Note: the PDK is modified. The flow below ran on IHP SG13G2 with a modified .lib file, in which the cells' delays, pin capacitances and power were randomly rescaled. The results are therefore not those of the original IHP SG13G2. The other PDK files (.lef, .gds, wire RC) are unchanged.

==> config.mk <==
export PLATFORM = ihp-sg13g2
export DESIGN_NAME = lsu_ctrl
export DESIGN_NICKNAME = d
export VERILOG_FILES = /design/src/rtl/lsu_ctrl.sv
export SDC_FILE = /design/constraint.sdc
export NUM_CORES = 1
export LEC_CHECK = 0
export CAP_MARGIN = 25
export CORE_UTILIZATION = 35
export DETAILED_ROUTE_END_ITERATION = 10
export DONT_BUFFER_PORTS = 1
export GPL_TIMING_DRIVEN = 1
export LIB_FILES = /design/modified/sg13g2_stdcell_typ_1p20V_25C.lib
export PLACE_DENSITY = 0.57
export SYNTH_ARGS = -nofsm -noshare
export SYNTH_HDL_FRONTEND = slang
export SYNTH_SLANG_ARGS = --single-unit
==> constraint.sdc <==
create_clock -name clk -period 1 [get_ports clk]
set_input_delay 0.1 -clock clk [delete_from_list [all_inputs] [get_ports clk]]
set_output_delay 0.1 -clock clk [all_outputs]
set_load 0.01 [all_outputs]
==> src/rtl/lsu_ctrl.sv <==
// Load/store unit controller: bridges the MEM stage to a single-outstanding data bus.
// Optional response watchdog is compiled in when LSU_TIMEOUT_EN is defined.

module lsu_ctrl #(
  parameter int unsigned TIMEOUT_CYCLES = 256
) (
  input  logic        clk,
  input  logic        rst_n,
  input  logic        pipe_flush,
  input  logic        mem_valid,
  input  logic        mem_we,
  input  logic        mem_re,
  input  logic [2:0]  mem_funct3,
  input  logic [31:0] mem_addr,
  input  logic [31:0] mem_wdata,
  output logic        store_hand_suc,
  output logic        load_hand_suc,
  output logic [31:0] mem_ld_data,
  output logic        mem_ld_misal,
  output logic        mem_st_misal,
  output logic        mem_bus_err,
  output logic        dbus_req_valid,
  input  logic        dbus_req_ready,
  output logic        dbus_we,
  output logic [31:0] dbus_addr,
  output logic [31:0] dbus_wdata,
  output logic [3:0]  dbus_wstrb,
  input  logic        dbus_rsp_valid,
  input  logic [31:0] dbus_rsp_rdata
);

  typedef enum logic [2:0] {IDLE, REQ, WAIT, DONE, DRAIN} state_t;

  state_t      state_q, state_d;

  logic [29:0] word_addr_q;
  logic [1:0]  addr_lo_q;
  logic [2:0]  funct3_q;
  logic        we_q;
  logic [31:0] wdata_q;
  logic [3:0]  wstrb_q;
  logic [31:0] ld_data_q;

  logic        access;
  logic        aligned;
  logic        start;
  logic        misal;
  logic        done_ok;
  logic [31:0] st_wdata;
  logic [3:0]  st_wstrb;
  logic [31:0] ld_shift;
  logic [31:0] ld_fmt;
  logic        ld_capture;
  logic        to_err;
  logic        timeout;

  always_comb begin
    aligned = 1'b1;
    case (mem_funct3[1:0])
      2'b00:   aligned = 1'b1;
      2'b01:   aligned = ~mem_addr[0];
      default: aligned = (mem_addr[1:0] == 2'b00);
    endcase
  end

  assign access = mem_valid & (mem_we | mem_re);
  assign start  = (state_q == IDLE) & access & aligned & ~pipe_flush;
  // Misaligned accesses complete combinationally in IDLE; held off while reset is asserted.
  assign misal  = rst_n & (state_q == IDLE) & access & ~aligned & ~pipe_flush;

  always_comb begin
    st_wdata = mem_wdata;
    st_wstrb = 4'b1111;
    case (mem_funct3[1:0])
      2'b00: begin
        st_wdata = {4{mem_wdata[7:0]}};
        st_wstrb = 4'b0001 << mem_addr[1:0];
      end
      2'b01: begin
        st_wdata = {2{mem_wdata[15:0]}};
        st_wstrb = 4'b0011 << mem_addr[1:0];
      end
      default: ;
    endcase
    if (!mem_we) begin
      st_wdata = '0;
      st_wstrb = '0;
    end
  end

  always_comb begin
    ld_shift = dbus_rsp_rdata >> {addr_lo_q, 3'b000};
    ld_fmt   = dbus_rsp_rdata;
    case (funct3_q)
      3'b000:  ld_fmt = {{24{ld_shift[7]}}, ld_shift[7:0]};
      3'b001:  ld_fmt = {{16{ld_shift[15]}}, ld_shift[15:0]};
      3'b100:  ld_fmt = {24'b0, ld_shift[7:0]};
      3'b101:  ld_fmt = {16'b0, ld_shift[15:0]};
      default: ld_fmt = dbus_rsp_rdata;
    endcase
  end

  // A flush after the bus accepted the request leaves one response in flight to swallow.
  always_comb begin
    state_d    = state_q;
    ld_capture = 1'b0;
    to_err     = 1'b0;
    case (state_q)
      IDLE: begin
        if (start) state_d = REQ;
      end
      REQ: begin
        if (dbus_req_ready)  state_d = pipe_flush ? DRAIN : WAIT;
        else if (pipe_flush) state_d = IDLE;
      end
      WAIT: begin
        if (pipe_flush) begin
          state_d = dbus_rsp_valid ? IDLE : DRAIN;
        end else if (dbus_rsp_valid) begin
          state_d    = DONE;
          ld_capture = 1'b1;
        end else if (timeout) begin
          state_d = DONE;
          to_err  = 1'b1;
        end
      end
      DONE: begin
        state_d = IDLE;
      end
      DRAIN: begin
        if (dbus_rsp_valid || timeout) state_d = IDLE;
      end
      default: state_d = IDLE;
    endcase
  end

  always_ff @(posedge clk or negedge rst_n) begin
    if (!rst_n) begin
      state_q     <= IDLE;
      word_addr_q <= '0;
      addr_lo_q   <= '0;
      funct3_q    <= '0;
      we_q        <= 1'b0;
      wdata_q     <= '0;
      wstrb_q     <= '0;
      ld_data_q   <= '0;
    end else begin
      state_q <= state_d;
      if (start) begin
        word_addr_q <= mem_addr[31:2];
        addr_lo_q   <= mem_addr[1:0];
        funct3_q    <= mem_funct3;
        we_q        <= mem_we;
        wdata_q     <= st_wdata;
        wstrb_q     <= st_wstrb;
      end
      if (ld_capture)  ld_data_q <= ld_fmt;
      else if (to_err) ld_data_q <= '0;
    end
  end

  assign done_ok = (state_q == DONE) & ~pipe_flush;

`ifdef LSU_TIMEOUT_EN
  localparam int unsigned CW = (TIMEOUT_CYCLES > 1) ? $clog2(TIMEOUT_CYCLES) : 1;

  logic [CW-1:0] wdog_q;
  logic          bus_err_q;

  // Counter restarts on every state change, so it measures time spent in the current WAIT/DRAIN.
  assign timeout = ((state_q == WAIT) | (state_q == DRAIN)) &
                   (wdog_q == CW'(TIMEOUT_CYCLES - 1));

  always_ff @(posedge clk or negedge rst_n) begin
    if (!rst_n) begin
      wdog_q    <= '0;
      bus_err_q <= 1'b0;
    end else begin
      if (state_d != state_q)
        wdog_q <= '0;
      else if ((state_q == WAIT) || (state_q == DRAIN))
        wdog_q <= wdog_q + CW'(1);
      if (start)       bus_err_q <= 1'b0;
      else if (to_err) bus_err_q <= 1'b1;
    end
  end

  assign mem_bus_err = done_ok & bus_err_q;
`else
  logic unused_timeout_cfg;

  assign unused_timeout_cfg = (TIMEOUT_CYCLES == 0);
  assign timeout            = 1'b0;
  assign mem_bus_err        = 1'b0;
`endif

  assign store_hand_suc = (done_ok & we_q)  | (misal & mem_we);
  assign load_hand_suc  = (done_ok & ~we_q) | (misal & mem_re);
  assign mem_st_misal   = misal & mem_we;
  assign mem_ld_misal   = misal & mem_re;
  assign mem_ld_data    = ld_data_q;

  assign dbus_req_valid = (state_q == REQ);
  assign dbus_we        = dbus_req_valid & we_q;
  assign dbus_addr      = dbus_req_valid ? {word_addr_q, 2'b00} : '0;
  assign dbus_wdata     = dbus_req_valid ? wdata_q : '0;
  assign dbus_wstrb     = dbus_req_valid ? wstrb_q : '0;

endmodule

==> ihp-sg13g2_excerpts/config.mk <==
# From ihp-sg13g2/config.mk (excerpt)
# A value set with ?= is a default, which the design's own settings replace.
export DONT_USE_CELLS += \
sg13g2_lgcp_1 \
sg13g2_sighold \
sg13g2_slgcp_1 \
sg13g2_dfrbp_2
export IO_PLACER_V ?= Metal2
export IO_PLACER_H ?= Metal3
export MIN_ROUTING_LAYER    ?= Metal2
export MAX_ROUTING_LAYER    ?= Metal5
==> ihp-sg13g2_excerpts/tech.lef <==
# From ihp-sg13g2/lef/sg13g2_tech.lef (excerpt)
LAYER Metal2
  TYPE ROUTING ;
  DIRECTION VERTICAL ;
  PITCH 0.48 ;
  WIDTH 0.20 ;
END Metal2
LAYER Metal3
  TYPE ROUTING ;
  DIRECTION HORIZONTAL ;
  PITCH 0.42 ;
  WIDTH 0.20 ;
END Metal3
LAYER Metal4
  TYPE ROUTING ;
  DIRECTION VERTICAL ;
  PITCH 0.48 ;
  WIDTH 0.20 ;
END Metal4
LAYER Metal5
  TYPE ROUTING ;
  DIRECTION HORIZONTAL ;
  PITCH 0.42 ;
  WIDTH 0.20 ;
END Metal5
# From ihp-sg13g2/lef/sg13g2_stdcell.lef (excerpt)
SITE CoreSite
  CLASS CORE ;
  SIZE 0.48 BY 3.78 ;
END CoreSite
==> ihp-sg13g2_excerpts/setRC.tcl <==
# From ihp-sg13g2/setRC.tcl (excerpt)
# Resistance in kohm and capacitance in pF, per um of wire. Final timing uses extracted values instead.
set_layer_rc -layer Metal2 -resistance 2.53519E-03 -capacitance 1.69121E-04
set_layer_rc -layer Metal3 -resistance 1.54329E-03 -capacitance 1.82832E-04
set_layer_rc -layer Metal4 -resistance 6.31424E-04 -capacitance 1.66454E-04
set_layer_rc -layer Metal5 -resistance 6.84051E-04 -capacitance 8.57431E-05
set_wire_rc -signal -resistance 2.07259E-03 -capacitance 1.73072E-04
set_wire_rc -clock -resistance 2.48603E-03 -capacitance 1.44812E-04
==> ihp-sg13g2_excerpts/modified/cells.lib <==
/* modified .lib (not the original values) */
/* Excerpt of the modified library that the flow read. Cells: for some kinds of gate, the type with
   the most total area after synthesis of run 1. It also covers part of the worst setup path after
   synthesis of run 1. Delay tables are given for some arcs of that path, cut to the rows and
   columns near its slews and loads. The other tables are samples, cut to their first index points.
   Everything else is left out. */
/* /design/modified/sg13g2_stdcell_typ_1p20V_25C.lib (modified) */
library (sg13g2_stdcell_typ_1p20V_25C) {
  delay_model : table_lookup;
  capacitive_load_unit (1,pf);
  leakage_power_unit : "1pW";
  time_unit : "1ns";
  voltage_unit : "1V";
  nom_voltage : 1.2;
  power_lut_template (POWER_7x7ds1) {
    variable_1 : input_transition_time;
    variable_2 : total_output_net_capacitance;
  }
  lu_table_template (TIMING_DELAY_7x7ds1) {
    variable_1 : input_net_transition;
    variable_2 : total_output_net_capacitance;
  }
  power_lut_template (passive_POWER_7x1ds1) {
    variable_1 : input_transition_time;
  }
  cell (sg13g2_a21o_1) {
    area : 12.7008;
    cell_leakage_power : 161.462;
    pin (X) {
      direction : "output";
      function : "((A1*A2)+B1)";
      timing () {
        related_pin : "A1";
        timing_sense : positive_unate;
        timing_type : combinational;
        cell_rise (TIMING_DELAY_7x7ds1) {
          index_1 ("0.0186, 0.0966");
          index_2 ("0.001, 0.0234, 0.039");
          values ( \
            "0.0702688, 0.13177, 0.170062", \
            "0.101479, 0.163089, 0.201362" \
          );
        }
      }
    }
    pin (A1) {
      direction : "input";
      capacitance : 0.00277193;
    }
    pin (A2) {
      direction : "input";
      capacitance : 0.00286349;
    }
    pin (B1) {
      direction : "input";
      capacitance : 0.00268426;
    }
  }
  cell (sg13g2_and2_1) {
    area : 9.072;
    cell_leakage_power : 88.0704;
    pin (X) {
      direction : "output";
      function : "(A*B)";
      timing () {
        related_pin : "A";
        timing_sense : positive_unate;
        timing_type : combinational;
        cell_rise (TIMING_DELAY_7x7ds1) {
          index_1 ("0.0186, 0.0966, 0.174");
          index_2 ("0.001, 0.0234, 0.039");
          values ( \
            "0.0450823, 0.0918558, 0.121574", \
            "0.0669713, 0.114407, 0.144073", \
            "0.0813355, 0.129333, 0.159153" \
          );
        }
      }
    }
    pin (A) {
      direction : "input";
      capacitance : 0.00333075;
    }
    pin (B) {
      direction : "input";
      capacitance : 0.00332232;
    }
  }
  cell (sg13g2_buf_1) {
    area : 7.2576;
    cell_leakage_power : 76.1187;
    pin (X) {
      direction : "output";
      function : "A";
    }
    pin (A) {
      direction : "input";
      capacitance : 0.0026708;
    }
  }
  cell (sg13g2_buf_8) {
    area : 23.5872;
    pin (X) {
      direction : "output";
      function : "A";
      timing () {
        related_pin : "A";
        timing_sense : positive_unate;
        timing_type : combinational;
        cell_fall (TIMING_DELAY_7x7ds1) {
          index_1 ("0.0186, 0.0966, 0.174");
          index_2 ("0.001, 0.1872, 0.312");
          values ( \
            "0.0365637, 0.0745787, 0.0952952", \
            "0.0581148, 0.0968316, 0.117583", \
            "0.0724635, 0.112435, 0.133195" \
          );
        }
      }
    }
    pin (A) {
      direction : "input";
      capacitance : 0.0101076;
    }
  }
  cell (sg13g2_dfrbpq_1) {
    area : 48.9888;
    cell_leakage_power : 301.204;
    pin (Q) {
      direction : "output";
      function : "IQ";
      timing () {
        related_pin : "CLK";
        timing_sense : non_unate;
        timing_type : rising_edge;
        cell_fall (TIMING_DELAY_7x7ds1) {
          index_1 ("0.0186, 0.0966");
          index_2 ("0.001, 0.0234, 0.039");
          values ( \
            "0.112628, 0.152656, 0.177924", \
            "0.140083, 0.180203, 0.20557" \
          );
        }
      }
    }
    pin (CLK) {
      direction : "input";
      capacitance : 0.00362828;
      internal_power () {
        rise_power (passive_POWER_7x1ds1) {
          index_1 ("0.0186, 0.0966, 0.174");
          values ( \
            "0.0159074, 0.0153511, 0.0153891" \
          );
        }
      }
    }
    pin (D) {
      direction : "input";
      capacitance : 0.0018597;
    }
    pin (RESET_B) {
      direction : "input";
      capacitance : 0.00666352;
    }
    ff (IQ,IQN) {
      clear : "RESET_B'";
      clocked_on : "CLK";
      next_state : "D";
    }
  }
  cell (sg13g2_inv_1) {
    area : 5.4432;
    cell_leakage_power : 59.223;
    pin (Y) {
      direction : "output";
      function : "!(A)";
      timing () {
        related_pin : "A";
        timing_sense : negative_unate;
        timing_type : combinational;
        cell_rise (TIMING_DELAY_7x7ds1) {
          index_1 ("0.0186, 0.0966");
          index_2 ("0.001, 0.0234, 0.039");
          values ( \
            "0.0143953, 0.0594278, 0.0896959", \
            "0.0278834, 0.0891653, 0.120639" \
          );
        }
      }
    }
    pin (A) {
      direction : "input";
      capacitance : 0.00326889;
    }
  }
  cell (sg13g2_mux2_1) {
    area : 18.144;
    cell_leakage_power : 263.583;
    pin (X) {
      direction : "output";
      function : "(!S*A0)+(S*A1)";
      timing () {
        related_pin : "A0";
        timing_sense : positive_unate;
        timing_type : combinational;
        cell_rise (TIMING_DELAY_7x7ds1) {
          index_1 ("0.0186, 0.0966, 0.174");
          index_2 ("0.001, 0.0234");
          values ( \
            "0.0629876, 0.119291", \
            "0.0913016, 0.14787", \
            "0.110569, 0.16785" \
          );
        }
      }
      internal_power () {
        related_pin : "S";
        rise_power (POWER_7x7ds1) {
          index_1 ("0.0186, 0.0966");
          index_2 ("0.001, 0.0234");
          values ( \
            "0.0103475, 0.0107814", \
            "0.0102434, 0.0106553" \
          );
        }
      }
    }
    pin (A0) {
      direction : "input";
      capacitance : 0.00314202;
    }
    pin (A1) {
      direction : "input";
      capacitance : 0.00325961;
    }
    pin (S) {
      direction : "input";
      capacitance : 0.00570685;
    }
  }
  cell (sg13g2_nand2_1) {
    area : 7.2576;
    cell_leakage_power : 95.8698;
    pin (Y) {
      direction : "output";
      function : "!(A*B)";
    }
    pin (A) {
      direction : "input";
      capacitance : 0.00357855;
    }
    pin (B) {
      direction : "input";
      capacitance : 0.00369287;
    }
  }
  cell (sg13g2_nand3_1) {
    area : 9.072;
    pin (Y) {
      direction : "output";
      function : "!(A*B*C)";
      timing () {
        related_pin : "C";
        timing_sense : negative_unate;
        timing_type : combinational;
        cell_fall (TIMING_DELAY_7x7ds1) {
          index_1 ("0.0186, 0.0966, 0.174");
          index_2 ("0.001, 0.0234, 0.039");
          values ( \
            "0.0542935, 0.182887, 0.271171", \
            "0.0787483, 0.212575, 0.301331", \
            "0.0948945, 0.237674, 0.3276" \
          );
        }
      }
    }
    pin (A) {
      direction : "input";
      capacitance : 0.00357091;
    }
    pin (B) {
      direction : "input";
      capacitance : 0.00373177;
    }
    pin (C) {
      direction : "input";
      capacitance : 0.00369417;
    }
  }
  cell (sg13g2_nor3_1) {
    area : 9.072;
    cell_leakage_power : 72.2639;
    pin (Y) {
      direction : "output";
      function : "!(A+B+C)";
    }
    pin (A) {
      direction : "input";
      capacitance : 0.00364329;
    }
    pin (B) {
      direction : "input";
      capacitance : 0.00365693;
    }
    pin (C) {
      direction : "input";
      capacitance : 0.0035075;
    }
  }
  cell (sg13g2_nor3_2) {
    area : 16.3296;
    pin (Y) {
      direction : "output";
      function : "!(A+B+C)";
      timing () {
        related_pin : "A";
        timing_sense : negative_unate;
        timing_type : combinational;
        cell_rise (TIMING_DELAY_7x7ds1) {
          index_1 ("0.0186, 0.0966, 0.174");
          index_2 ("0.001, 0.0468");
          values ( \
            "0.0516671, 0.20314", \
            "0.0702189, 0.223385", \
            "0.0812335, 0.23947" \
          );
        }
      }
    }
    pin (A) {
      direction : "input";
      capacitance : 0.00696922;
    }
    pin (B) {
      direction : "input";
      capacitance : 0.00695968;
    }
    pin (C) {
      direction : "input";
      capacitance : 0.00674194;
    }
  }
  cell (sg13g2_o21ai_1) {
    area : 9.072;
    cell_leakage_power : 97.5128;
    pin (Y) {
      direction : "output";
      function : "!((A1+A2)*B1)";
      timing () {
        related_pin : "A2";
        timing_sense : negative_unate;
        timing_type : combinational;
        cell_rise (TIMING_DELAY_7x7ds1) {
          index_1 ("0.0186, 0.0966, 0.174");
          index_2 ("0.001, 0.0234, 0.039");
          values ( \
            "0.0479567, 0.177418, 0.265464", \
            "0.0720759, 0.206633, 0.294967", \
            "0.0890044, 0.235172, 0.323865" \
          );
        }
      }
      internal_power () {
        related_pin : "B1";
        rise_power (POWER_7x7ds1) {
          index_1 ("0.0186, 0.0966");
          index_2 ("0.001, 0.0234, 0.039");
          values ( \
            "0.00188149, 0.00245205, 0.00244358", \
            "0.0017111, 0.00218983, 0.00223313" \
          );
        }
      }
    }
    pin (A1) {
      direction : "input";
      capacitance : 0.00350641;
    }
    pin (A2) {
      direction : "input";
      capacitance : 0.00347422;
    }
    pin (B1) {
      direction : "input";
      capacitance : 0.00333802;
    }
  }
  cell (sg13g2_or2_1) {
    area : 9.072;
    cell_leakage_power : 70.0859;
    pin (X) {
      direction : "output";
      function : "(A+B)";
    }
    pin (A) {
      direction : "input";
      capacitance : 0.00271563;
    }
    pin (B) {
      direction : "input";
      capacitance : 0.00252683;
    }
  }
  cell (sg13g2_or3_1) {
    area : 12.7008;
    pin (X) {
      direction : "output";
      function : "(A+B+C)";
      timing () {
        related_pin : "C";
        timing_sense : positive_unate;
        timing_type : combinational;
        cell_fall (TIMING_DELAY_7x7ds1) {
          index_1 ("0.0186, 0.0966, 0.174");
          index_2 ("0.001, 0.0234");
          values ( \
            "0.113766, 0.189234", \
            "0.142718, 0.218843", \
            "0.166009, 0.243453" \
          );
        }
      }
    }
    pin (A) {
      direction : "input";
      capacitance : 0.00285365;
    }
    pin (B) {
      direction : "input";
      capacitance : 0.00278039;
    }
    pin (C) {
      direction : "input";
      capacitance : 0.00264339;
    }
  }
  cell (sg13g2_tielo) {
    area : 7.2576;
    cell_leakage_power : 68.8391;
    pin (L_LO) {
      direction : "output";
      function : "0";
    }
  }
  cell (sg13g2_xnor2_1) {
    area : 14.5152;
    cell_leakage_power : 112.965;
    pin (Y) {
      direction : "output";
      function : "!(A^B)";
      timing () {
        related_pin : "A";
        timing_sense : non_unate;
        timing_type : combinational;
        cell_rise (TIMING_DELAY_7x7ds1) {
          index_1 ("0.0186, 0.0966, 0.174");
          index_2 ("0.001, 0.0234, 0.039");
          values ( \
            "0.0304618, 0.104392, 0.154754", \
            "0.0458852, 0.122406, 0.172972", \
            "0.0554664, 0.137966, 0.188968" \
          );
        }
      }
    }
    pin (A) {
      direction : "input";
      capacitance : 0.00528448;
    }
    pin (B) {
      direction : "input";
      capacitance : 0.00478301;
    }
  }
}
The following results are with the modified .lib, not the original.
# --- After elaboration in Yosys (flattened, before gate mapping) ---
# Index checks and enable logic that the tools add are counted.
op_classes:
  add_sub_neg: 0
  mul: 0
  div_mod_pow: 0
  magnitude_cmp: 0
  n_eq_ne: 12
  n_shift: 3
  n_mux: 22
  bitwise_logic: 21
  n_reduce_logical: 5
op_table:
  columns: ["operator", "count"]
  rows:
  - ["32-bit two-way mux", 4]
  - ["32-bit case mux with 4 select lines", 1]
  - ["32-bit case mux with 2 select lines", 1]
  - ["32-bit by 5-bit >> shifter with 16-bit output", 1]
  - ["3-bit two-way mux", 8]
  - ["1-bit AND", 14]
  - ["3-bit case mux with 4 select lines", 1]
  - ["3-bit == test (second input constant)", 3]
  - ["4-bit two-way mux", 2]
  - ["4-bit case mux with 2 select lines", 1]
  - ["3-bit by 1-bit == test with 1-bit output (second input constant)", 2]
  - ["3-bit by 2-bit == test with 1-bit output (second input constant)", 2]
  - ["3-bit zero test", 2]
  - ["2-bit zero test", 2]
  - ["2-bit != test (second input constant)", 2]
  - ["1-bit inverter", 4]
  - ["4-bit AND reduction", 1]
  - ["1-bit by 2-bit << shifter with 4-bit output (first input constant)", 1]
  - ["2-bit by 2-bit << shifter with 4-bit output (first input constant)", 1]
  - ["1-bit two-way mux", 3]
  - ["3-bit by 2-bit != test with 1-bit output (second input constant)", 1]
  - ["3-bit != test (second input constant)", 1]
  - ["1-bit OR", 3]
  - ["2-bit by 1-bit == test with 1-bit output (second input constant)", 1]
  - ["1-bit case mux with 2 select lines", 1]
word_totals:
  reg_bits: 107
  latch_bits: 0
  ram_bits: 0
  romBits: 0
  in_bits: 107
  out_inout_bits: 107
  elab_cells: 71
  mem_count: 0

# --- Depth between registers and ports, before layout ---
# Gate-level depths: netlist of run 1.
logic_depth:
  ltp_word: 7
  depth_mapped: 8
  depth_no_buf: 4

# --- Worst setup path before layout of run 1 ---
# OpenSTA, ideal clock, no wires.
synth_path:
  path_kind: "flip-flop to flip-flop"
  from: "reg state_q[0]"
  to: "reg ld_data_q[21] (netlist: mem_ld_data[21])"
  t_arrival_ns: 0.688
  required_time_ns: 0.909
  setup_slack_ns: 0.221
  stages_incl_launch_ff: 9
  path_buffers: 4
  synth_period_minus_slack_ns: 0.779
  cell_sequence: "dfrbpq_1 -> buf_8 -> nor3_2 -> nand3_1 -> buf_4 -> or3_1 -> buf_4 -> buf_8 -> o21ai_1"
synth_via:
  elab_chain_len: 2
synth_rtl:
  columns: ["element", "line", "rtl"]
  rows:
  - ["start, declared", "34", "state_t state_q, state_d;"]
  - ["start signal, assigned", "148", "state_q <= state_d;"]
  - ["3-bit by 2-bit == test with 1-bit output", "108", "case (state_q)"]
  - ["1-bit two-way mux", "108", null]
  - ["end signal, assigned", "157", "if (ld_capture) ld_data_q <= ld_fmt;"]
  - ["end, declared", "42", "logic [31:0] ld_data_q;"]
# Every way passes these cells.
# A chain may end at the register's enable or synchronous reset.

# --- Final worst setup path of run 1 ---
layout_path:
  from: "reg state_q[2]"
  to: "out dbus_wdata[12]"
layout_via:
  elab_chain_len: 2
layout_rtl:
  columns: ["element", "line", "rtl"]
  rows:
  - ["3-bit by 1-bit == test with 1-bit output", "203", "assign dbus_req_valid = (state_q == REQ);"]
  - ["32-bit two-way mux", "206", "assign dbus_wdata = dbus_req_valid ? wdata_q : '0;"]
  - ["end, declared", "26", "output logic [31:0] dbus_wdata,"]
# Every way passes these cells.

# --- Cells and area after synthesis of run 1, for the excerpt's cell types ---
synth_cells_by_type:
  columns: ["cell_type", "count", "area_um2"]
  rows:
  - ["dfrbpq_1", 107, 5241.8]
  - ["mux2_1", 84, 1524.1]
  - ["o21ai_1", 66, 598.8]
  - ["and2_1", 52, 471.7]
  - ["nor3_1", 39, 353.8]
  - ["buf_1", 37, 268.5]
  - ["inv_1", 47, 255.8]
  - ["a21o_1", 20, 254.0]
  - ["nand2_1", 26, 188.7]
  - ["nand3_1", 20, 181.4]
  - ["buf_8", 5, 117.9]
  - ["or2_1", 13, 117.9]
  - ["nor3_2", 1, 16.3]
  - ["xnor2_1", 1, 14.5]
  - ["or3_1", 1, 12.7]
  - ["tielo", 1, 7.3]
  - ["other types (15)", 110, 1133.7]
  - ["total", 630, 10759.1]

# --- Slew, load and delay along the worst setup path after synthesis of run 1 ---
# OpenSTA, ideal clock, no wires.
synth_launch:
  path_kind: "flip-flop to flip-flop"
  launch_clock_arrival_ns: 0.0000
synth_arcs:
  columns: ["cell_type", "pins", "edges", "input_slew_ns", "fanout", "load_pF", "cell_delay_ns"]
  rows:
  - ["dfrbpq_1", "CLK->Q", "rise->fall", 0.0000, 1, 0.0099, 0.1220]
  - ["buf_8", "A->X", "fall->fall", 0.0293, 7, 0.0266, 0.0448]
  - ["nor3_2", "A->Y", "fall->rise", 0.0150, 4, 0.0145, 0.0953]
  - ["nand3_1", "C->Y", "rise->fall", 0.0926, 1, 0.0042, 0.0965]
  - ["buf_4", "A->X", "fall->fall", 0.0621, 6, 0.0191, 0.0557]
  - ["or3_1", "C->X", "fall->fall", 0.0180, 1, 0.0042, 0.1242]
  - ["buf_4", "A->X", "fall->fall", 0.0382, 7, 0.0296, 0.0532]
  - ["buf_8", "A->X", "fall->fall", 0.0219, 10, 0.0328, 0.0440]
  - ["o21ai_1", "A2->Y", "fall->rise", 0.0162, 1, 0.0018, 0.0521]
synth_capture:
  t_arrival_ns: 0.6878
  required_time_ns: 0.9092
  setup_slack_ns: 0.2214

The following results are with the modified .lib, not the original.
==> results of run 1 <==
## state kept, by name (all words and copies together), names as in the netlist
register,count
state_q,3
word_addr_q,30
addr_lo_q,2
wstrb_q,4
wdata_q,32
we_q,1
mem_ld_data,32
funct3_q,3
## area by class of cell
| cell class | count | area [um2] | area share |
|---|---|---|---|
| clock buffers | 17 | 749 | 0.0641 |
| clock inverters | 5 | 27.2 | 0.00233 |
| inverters | 47 | 256 | 0.0219 |
| multi-input cells | 415 | 4690 | 0.401 |
| flip-flops and latches | 107 | 5240 | 0.448 |
| tie cells | 3 | 21.8 | 0.00186 |
| repair buffers | 81 | 704 | 0.0602 |
## power by group through the flow
stage / Clock [mW] / Combinational [mW] / Sequential [mW]
final: 5.17 / 3.18 / 12.2
after global routing: 5.41 / 3.47 / 12.3
after CTS: 5.26 / 3.12 / 12.2
after detailed placement: 0 / 3.11 / 12.2
after global placement: 0 / 3.03 / 12.2
after floorplan: 0 / 2.68 / 11.9
## critical path, stage by stage (launching register included)
cell      delay, ns
dfrbpq_1       0.13
buf_2          0.06
nand2b_1       0.10
buf_1          0.09
buf_1          0.08
buf_1          0.09
nor3_1         0.16
## cells by family (layout without fill, tap and decap cells)
| family | after synthesis | in the layout | synth area share |
|---|---|---|---|
| simple gates | 201 | 201 | 0.167 |
| compound gates | 127 | 127 | 0.120 |
| flops | 107 | 107 | 0.487 |
| buf+inv | 107 | 150 | 0.0774 |
| mux | 85 | 85 | 0.145 |
| xor+xnor | 2 | 2 | 0.00270 |
| other cells | 1 | 3 | 0.000675 |
## synth_stat cells
cell type | n | share of area
a21oi_1 | 23 | 0.019
nand3_1 | 20 | 0.017
mux4_1 | 1 | 0.0035
xnor2_1 | 1 | 0.0013
nor3_1 | 39 | 0.033
nor3_2 | 1 | 0.0015
buf_4 | 5 | 0.0067
dfrbpq_1 | 107 | 0.49
nand2_1 | 26 | 0.018
and3_1 | 3 | 0.0035
inv_1 | 47 | 0.024
a22oi_1 | 9 | 0.0091
nand4_1 | 1 | 0.0010
buf_1 | 37 | 0.025
or2_1 | 13 | 0.011
nand2b_1 | 18 | 0.015
o21ai_1 | 66 | 0.056
nor2_1 | 9 | 0.0061
nor4_1 | 2 | 0.0020
a21o_1 | 20 | 0.024
and2_1 | 52 | 0.044
buf_2 | 13 | 0.011
and4_1 | 1 | 0.0013
buf_8 | 5 | 0.011
nor2b_2 | 1 | 0.0012
a221oi_1 | 9 | 0.012
xor2_1 | 1 | 0.0013
mux2_1 | 84 | 0.14
or3_1 | 1 | 0.0012
tielo | 1 | 0.00067
nor2b_1 | 14 | 0.012
## per-layer routing
layer / up-vias / share of wire / global-route usage
Metal1: 2306 / - / -
Metal2: 2177 / 0.51 / 0.181
Metal3: 104 / 0.47 / 0.127
Metal4: 0 / 0.020 / 0.000301
Metal5: - / 0 / 0
## per-stage QoR
| stage | setup WS [ns] | utilization | hold slack [ns] |
|---|---|---|---|
| CTS | -0.00570 | 0.380 | 0.00324 |
| finish | 0.0140 | 0.385 | 0.00634 |
| detailed placement | 0.0527 | 0.354 | 0.151 |
| global placement | 0.114 | 0.354 | 0.147 |
| global route | -0.0463 | 0.385 | 0.000625 |
| floorplan | 0.221 | - | 0.171 |
## path summary, 6_finish.rpt
| path | from | to | slack (ns) | cells after the start |
|---|---|---|---|---|
| worst max-delay path | state_q[2] | dbus_wdata[12] | 0.01 | 6 |
| worst min-delay path | rst_n | word_addr_q[22] | 0.006 | 0 |
| worst max register to register | state_q[2] | mem_ld_data[14] | 0.09 | 8 |
| worst min register to register | wdata_q[6] | wdata_q[6] | 0.22 | 2 |
| max in group asynchronous | rst_n | mem_ld_data[28] | 0.92 | 0 |
| min in group clk | mem_wdata[4] | wdata_q[4] | 0.02 | 2 |
## what timing repair did
item	in CTS	in global routing
hold buffers	1	5
pin swaps	0	1
hold endpoints to repair	1	5
resized for setup	2	14
setup buffers	0	2
setup endpoints to repair	18	39
==> metrics.yaml, run 1 <==
outcome:
  status: "complete, but fails checks"
  violations: "max-fanout violations"
placed_design:
  dpl_cell_area_um2: 10800
  port_buffers: 0
  place_inst: 645
  dpl.hpwl_mm: 20.2
  finalWeightedCongestion: 0.621
final_layout:
  final_common_cell: "dfrbpq_1"
  syn2layout_area_growth_pct: 8.67
  insertedDiodeCount: 0
  mostFrequentLayoutCells: "107 x dfrbpq_1, 84 x mux2_1, 66 x o21ai_1, 61 x buf_1, 52 x inv_1"
  drive_above_1_share: 0.0578
  layout.nets: 779
  stdcell_count: 675
  fin_area_um2: 11700
  nFillCells: 1873
synth:
  synth_cell_types: 31
  syn_area_um2: 10800
  yosys_warnings: 1
  syn_inst: 630
  ys_seq_elements: 107
  syn_avg_cell_area_um2: 17.1
  yosysSeqAreaShare: 0.487
hold_path:
  min_path_type: "input pin to async pin"
worst_setup_path:
  cp-start-kind: "register"
  critPathRequiredTime_ns: 0.90
  crit_fanout: 8
  end_kind: "output pin"
  crit_type: "register to output pin"
  cp.arrival_ns: 0.89
power:
  leakagePower_nw: 1400
  comb_power_share: 0.155
  clkPwrFrac: 0.252
  peakVddDrop_uv: 20000
  seqPwrFrac: 0.593
  power.internal_mw: 16.8
  power.total_mw: 20.5
  power.density_nw_per_um2: 1760
  switchingPower_mw: 3.78
  swShare: 0.184
die:
  start_util: 0.354
  fp.dieArea_um2: 44200
  io_pins: 214
  n_tap_cell: 0
  rows: 46
  chipHeight_um: 210
  core_um2: 30400
  fp.dieW_um: 210
route:
  routedWlPerCell_um: 37.3
  routed_wl_mm: 25.2
  wl_metal2_mm: 12.9
  drt_pass1_iterations: 4
  num_vias: 4587
  metal3_length_mm: 11.8
  remaining_drc_errors: 0
  dr_wl_metal4_um: 512
  ant_nets: 0
  via_per_inst: 6.80
  drtIter0Drc: 331
timing:
  rsz0062_at_grt: "true"
  period_share: 0.986
  fanout_violations: 1
  fin_setup_tns_ns: 0
  period_needed_ns: 0.986
  slew_viol_final: 0
  slew_headroom: 0.913
  setup_viol: 0
  worstMarginPinSlew_ns: 0.218
  fmax_ghz: 1.01
  fin_skew_ns: 0.00207
  finalHoldViolations: 0
clock_network:
  ctsHtreeMaxLevel: 4
  clock_path_buffers: 2
  cts_buffers: 17
  clock_latency_ns: 0.17
  cts_root_buffer: "buf_8"
  cts.clk_slew.worst_paths_ns: 0.02
  clkSinkCount: 107
  cts_tree: "done"
grt:
  grt_pass1_wl_mm: 37.1
  grt_pass1_vias: 4727
  grt_max_degree: 110
  track_usage: 0.0757
  antenna_found_initial: 0
  grt-ovfl-total: 0
job:
  cap_violations: 0
(Power assumes the default switching activity.)
==> inputs of run 2 (changes only) <==
CTS_BUF_LIST = sg13g2_buf_8   (was default)
SETUP_SLACK_MARGIN = 0.3   (was default)
The following results are with the modified .lib, not the original.
==> metrics.yaml, run 2 (synthesis gave the netlist of run 1 again) <==
clock_network:
  clock_latency_ns: 0.13  # -0.04 ns
  ctsHtreeMaxLevel: 4  # unchanged
  cts_root_buffer: "buf_8"
  clkSinkCount: 107  # unchanged
  clock_path_buffers: 2  # unchanged
  cts_buffers: 17  # unchanged
  cts_tree: "done"
  cts.clk_slew.worst_paths_ns: 0.02  # about the same
  postCtsHoldBufs: 0  # -1
final_layout:
  mostFrequentLayoutCells: "101 x dfrbpq_1, 84 x mux2_1, 66 x o21ai_1, 52 x inv_1, 50 x and2_2"
  insertedDiodeCount: 0  # unchanged
  syn2layout_area_growth_pct: 25.5
  final_common_cell: "dfrbpq_1"
  nFillCells: 1766  # -5.7%
  layout.nets: 821  # +5.4%
  stdcell_count: 717  # +6.2%
  fin_area_um2: 13500  # +15%
  drive_above_1_share: 0.303  # +0.245
outcome:
  status: "complete, but fails checks"
  violations: "max-fanout violations"
route:
  drtIter0Drc: 307  # -7.3%
  ant_nets: 0  # unchanged
  metal3_length_mm: 12.2  # +3.6%
  wl_metal2_mm: 13.9  # +8.2%
  drt_pass1_iterations: 4  # unchanged
  remaining_drc_errors: 0  # unchanged
  dr_wl_metal4_um: 648  # +27%
  via_per_inst: 6.66  # -2.1%
  num_vias: 4772  # +4.0%
  routedWlPerCell_um: 37.4  # +0.17%
  routed_wl_mm: 26.8  # +6.4%
worst_setup_path:
  critical-path-top-delay-family: "simple AND/OR/NAND/NOR gates"
  crit_fanout: 7  # -1
  r2r_end: "word_addr_q[25]"
  cp_slowest_cell: "dfrbpq_2"
  crit_chain: "nor3_2 > buf_2 > and2_1 > buf_2 > and3_2 > buf_16 > buf_16 > buf_16 > mux2_1"
  r2r-start: "state_q[2]"
  end_kind: "register"
  r2r_slack_ns: 0.16  # +0.07 ns
  critPathRequiredTime_ns: 1.05  # +0.15 ns
  cp-start-kind: "register"
  critPathMaxStageDelay_ns: 0.14  # -0.02 ns
  cp.arrival_ns: 0.89  # about the same
  crit_type: "register to register"
  path_buf_inv: 5  # +1
  reg2reg_depth: 9  # +1
  cp_common_cell: "buf_16"
power:
  swShare: 0.193  # +0.00895
  power.density_nw_per_um2: 1460  # -17%
  comb_power_share: 0.218  # +0.063
  power.internal_mw: 15.9  # -5.0%
  switchingPower_mw: 3.81  # +0.75%
  clkPwrFrac: 0.164  # -0.088
  seqPwrFrac: 0.619  # +0.026
  peakVddDrop_uv: 14900  # -26%
  power.total_mw: 19.7  # -3.9%
  leakagePower_nw: 1300  # -7.3%
timing:
  period_share: 0.838  # -0.148
  worstMarginPinSlew_ns: 0.252  # +0.0341 ns
  fanout_violations: 1  # unchanged
  slew_viol_final: 0  # unchanged
  slew_headroom: 0.900  # -0.0136
  fmax_ghz: 1.19  # +18%
  hold-worst-slack_ns: 0.0194  # +0.0130 ns
  finalHoldViolations: 0  # unchanged
  fin_setup_tns_ns: 0  # unchanged
  fin_skew_ns: 0.00314  # +0.00107 ns
  period_needed_ns: 0.838  # -0.148 ns
  setup_viol: 0  # unchanged
  rsz0062_at_grt: "true"
die:
  chipHeight_um: 210  # unchanged
  io_pins: 214  # unchanged
  core_um2: 30400  # unchanged
  fp.dieArea_um2: 44200  # unchanged
  fp.dieW_um: 210  # unchanged
  start_util: 0.354  # unchanged
  n_tap_cell: 0  # unchanged
  rows: 46  # unchanged
job:
  cap_violations: 0  # unchanged
grt:
  grt-ovfl-total: 0  # unchanged
  antenna_found_initial: 0  # unchanged
  grt_pass1_wl_mm: 39.0  # +4.9%
  track_usage: 0.0793  # +0.00362
  grt_max_degree: 110  # unchanged
  grt_pass1_vias: 4873  # +3.1%
hold_path:
  hold_end: "state_q[1]"
  holdPathStages: 1
  min_path_type: "input pin to register"
  min-delay-start: "pipe_flush"
placed_design:
  dpl.hpwl_mm: 20.6  # +1.8%
  dpl_cell_area_um2: 10800  # +0.41%
  finalWeightedCongestion: 0.613  # -1.2%
  port_buffers: 0  # unchanged
  place_inst: 645  # unchanged
run 2: cell types whose count changed in the layout (fill, tap and decap cells not counted), moves of 21 or more:
cell,previous run,this run
and2_1,48,2
and2_2,4,50
buf_1,61,36
buf_2,9,30
buf_8,2,41
nor3_1,38,3
nor3_2,2,37
run 2: power by group through the flow:
stage / sequential [mW] / clock, mW / combinational, mW
after detailed placement: 12.3 / 0 / 3.16
after CTS: 12.3 / 3.28 / 4.02
after global routing: 12.4 / 3.41 / 4.59
after global placement: 12.2 / 0 / 3.08
after floorplan: 11.9 / 0 / 2.72
final: 12.2 / 3.23 / 4.30
run 2: worst max path at each step:
| stage | start | end | slack (ns) | cells past startpoint |
|---|---|---|---|---|
| CTS | state_q[2] | dbus_wdata[30] | 0.16 | 7 |
| global placement | addr_lo_q[1] | mem_ld_data[2] | 0.09 | 6 |
| global route | state_q[2] | word_addr_q[12] | 0.13 | 8 |
| finish | state_q[2] | word_addr_q[25] | 0.16 | 9 |
| detailed placement | addr_lo_q[1] | mem_ld_data[2] | 0.09 | 6 |
| floorplan | state_q[2] | mem_ld_data[21] | 0.23 | 8 |
run 2: timing repair:
item,in CTS,in global routing
pin swaps,46,16
endpoints found under the setup margin,175,177
hold endpoints to repair,0,0
setup buffers,34,16
resized for setup,233,46
run 2: layer usage:
metal   GRT usage  part of all wire
Metal3      0.129              0.46
Metal2      0.194              0.52
Metal4    0.00181             0.024
Metal5          0                 0
run 2: cell type report:
cell class / count / area (um2) / area share
sequential: 107 / 5250 / 0.389
multi-input combinational: 415 / 5100 / 0.378
timing repair buffer: 123 / 2440 / 0.181
clock buffer: 17 / 401 / 0.0297
inverter: 47 / 256 / 0.0189
clock inverter: 5 / 27.2 / 0.00202
tie: 3 / 21.8 / 0.00161
run 2: stage by stage:
stage / worst slack (ns) / util
floorplan: 0.228 / -
global placement: 0.0949 / 0.355
detailed placement: 0.0852 / 0.355
CTS: 0.162 / 0.423
global route: 0.125 / 0.444
finish: 0.162 / 0.444
==> inputs of run 3 (changes only) <==
ABC_AREA = 1   (was default)
clock period = 0.87 ns   (was 1 ns; I/O delays follow)
The following results are with the modified .lib, not the original.
==> metrics.yaml, run 3 <==
timing:
  worstMarginPinSlew_ns: 0.283  # +0.0314 ns
  slew_headroom: 0.887  # -0.0125
  period_needed_ns: 0.818  # -0.0208 ns
  finalHoldViolations: 0  # unchanged
  slew_viol_final: 0  # unchanged
  setup_viol: 0  # unchanged
  period_share: 0.940  # +0.101
  fmax_ghz: 1.22  # +2.5%
  fin_setup_tns_ns: 0  # unchanged
  fanout_violations: 1  # unchanged
  hold-worst-slack_ns: 0.0330  # +0.0136 ns
  rsz0062_at_grt: "true"
  fin_skew_ns: 0.00445  # +0.00131 ns
worst_setup_path:
  crit_start: "addr_lo_q[0]"
  r2r-start: "addr_lo_q[0]"
  end_kind: "register"
  reg2reg_depth: 8  # -1
  crit_chain: "buf_8 > inv_8 > buf_8 > buf_1 > a21oi_1 > inv_1 > a21oi_2 > a22oi_1"
  cp_common_cell: "buf_8"
  cp_slowest_cell: "dfrbpq_2"
  crit_fanout: 7  # unchanged
  crit_type: "register to register"
  cp-start-kind: "register"
  critPathMaxStageDelay_ns: 0.16  # +0.02 ns
  critPathRequiredTime_ns: 0.91  # -0.14 ns
  r2r_end: "mem_ld_data[6]"
  cp.arrival_ns: 0.85  # -0.04 ns
  r2r_slack_ns: 0.05  # -0.11 ns
outcome:
  status: "complete, but fails checks"
  violations: "max-fanout violations"
job:
  cap_violations: 0  # unchanged
grt:
  grt_max_degree: 109  # -0.91%
  track_usage: 0.0798  # +0.000554
  grt_pass1_wl_mm: 39.7  # +1.8%
  antenna_found_initial: 0  # unchanged
  grt-ovfl-total: 0  # unchanged
  grt_pass1_vias: 5188  # +6.5%
final_layout:
  fin_area_um2: 14000  # +3.6%
  mostFrequentLayoutCells: "115 x nor2_1, 112 x inv_1, 102 x dfrbpq_1, 73 x a21oi_2, 51 x nor2_2"
  insertedDiodeCount: 0  # unchanged
  syn2layout_area_growth_pct: 31.4
  layout.nets: 939  # +14%
  drive_above_1_share: 0.363  # +0.0607
  final_common_cell: "nor2_1"
die:
  rows: 45  # -2.2%
  core_um2: 29600  # -2.7%
  n_tap_cell: 0  # unchanged
  io_pins: 214  # unchanged
  start_util: 0.360  # +0.00576
  fp.dieArea_um2: 43800  # -0.94%
  fp.dieW_um: 209  # -0.47%
  chipHeight_um: 209  # -0.47%
route:
  via_per_inst: 5.98  # -10%
  top_layer: "Metal4"
  drtIter0Drc: 238  # -22%
  routed_wl_mm: 27.3  # +1.8%
  remaining_drc_errors: 0  # unchanged
  dr_wl_metal4_um: 683  # +5.4%
  num_vias: 5054  # +5.9%
  wl_metal2_mm: 14.3  # +2.4%
  routedWlPerCell_um: 32.3  # -14%
  ant_nets: 0  # unchanged
  drt_pass1_iterations: 4  # unchanged
  metal3_length_mm: 12.4  # +0.95%
synth:
  yosysTopAreaCell: "dfrbpq_1"
  yosysSeqAreaShare: 0.493  # +0.00558
  syn_area_um2: 10600  # -1.1%
  synth.area.top_cells: "dfrbpq_1 49%, nor2_1 11%, mux2_1 5.5%, inv_1 5.4%, a21oi_1 5.4%"
  synth_cell_types: 25  # -19%
  synth_ff_type: "dfrbpq_1"
  yosys_warnings: 1  # unchanged
  ys_seq_elements: 107  # unchanged
  ys_top_cells_by_count: "160 x nor2_1, 107 x dfrbpq_1, 105 x inv_1, 63 x a21oi_1, 46 x nor2b_1"
  syn_inst: 711  # +13%
  synth_top_area_share: 0.493  # +0.00558
  syn_avg_cell_area_um2: 15.0  # -12%
  synth_most_common_cell: "nor2_1"
placed_design:
  dpl.hpwl_mm: 20.3  # -1.5%
  finalWeightedCongestion: 0.598  # -2.5%
  port_buffers: 0  # unchanged
  dpl_cell_area_um2: 11200  # +3.8%
clock_network:
  clock_latency_ns: 0.14  # about the same
  cts_buffers: 17  # unchanged
  cts.clk_slew.worst_paths_ns: 0.02  # about the same
  ctsHtreeMaxLevel: 4  # unchanged
  cts_root_buffer: "buf_8"
  clock_path_buffers: 2  # unchanged
  clkSinkCount: 107  # unchanged
  cts_tree: "done"
hold_path:
  min_path_type: "input pin to async pin"
power:
  leakagePower_nw: 1200  # -8.2%
  peakVddDrop_uv: 19400  # +30%
  power.density_nw_per_um2: 2040  # +40%
[run 3: cell types whose count changed after synthesis, sizes merged, moves of 20 or more]
cell | previous run | this run
buf | 60 | 40
inv | 47 | 110
mux2 | 84 | 32
o21ai | 66 | 40
and2 | 52 | 0
nor2 | 9 | 166
nand3 | 20 | 0
a21oi | 23 | 92
nor3 | 40 | 15
a21o | 20 | 0
nor2b | 15 | 46
[run 3: how the worst max path moves through the flow]
| stage | endpoint | cells after the start |
|---|---|---|
| after floorplan | mem_ld_data[23] | 8 |
| after global placement | wdata_q[16] | 11 |
| after detailed placement | wdata_q[16] | 11 |
| after CTS | mem_ld_misal | 7 |
| after global routing | word_addr_q[2] | 9 |
| final | mem_ld_data[6] | 8 |
[run 3: critical path, delay by kind of cell, from the launching register on]
kind                   cells  cell delay, ns
AOI/OAI and AO/OA          3            0.24
buffers and inverters      5            0.32
DFF                        1            0.16
[run 3: cell type report]
type	instances	area (um2)
Clock buffer	17	401
Clock inverter	15	81.6
Fill cell	1739	15600
Inverter	110	686
Multi-Input combinational cell	453	4910
Sequential cell	107	5250
Tie cell	3	21.8
Timing Repair Buffer	140	2630
[run 3: power by group]
group / total [mW] / switching [mW] / internal, mW
logic: 9.54 / 4.01 / 5.53
clock network: 3.79 / 1.51 / 2.28
registers: 15.2 / 1.12 / 14.1
total: 28.5 / 6.64 / 21.9
[run 3: per-layer routing]
layer	GRT usage	vias up
Metal1	-	2597
Metal2	0.192	2339
Metal3	0.131	118
Metal4	0.00331	0
Metal5	0	-
[run 3: cell families after synthesis]
| kind of cell | Yosys count | share of synthesized area |
|---|---|---|
| other | 1 | 0.000682 |
| DFF | 107 | 0.493 |
| buffers and inverters | 150 | 0.0996 |
| and+or+nand+nor | 265 | 0.198 |
| AOI/OAI and AO/OA | 156 | 0.155 |
| muxes | 32 | 0.0546 |
[run 3: through the flow]
stage	worst slack, ns	instances	power, mW	utilization
finish	0.0524	845	28.5	0.473
global route	0.00376	845	29.6	0.473
CTS	0.0757	821	26.9	0.431
detailed placement	0.00748	749	21.3	0.379
global placement	0.0384	749	21.1	0.379
floorplan	0.100	713	20.1	-
[run 3: repair_timing]
| item | in CTS | in global routing |
|---|---|---|
| pin swaps | 21 | 39 |
| setup buffers | 39 | 24 |
| endpoints found under the setup margin | 178 | 179 |
| resized for setup | 127 | 103 |
| hold buffers | 1 | 0 |
| hold endpoints to repair | 1 | 0 |
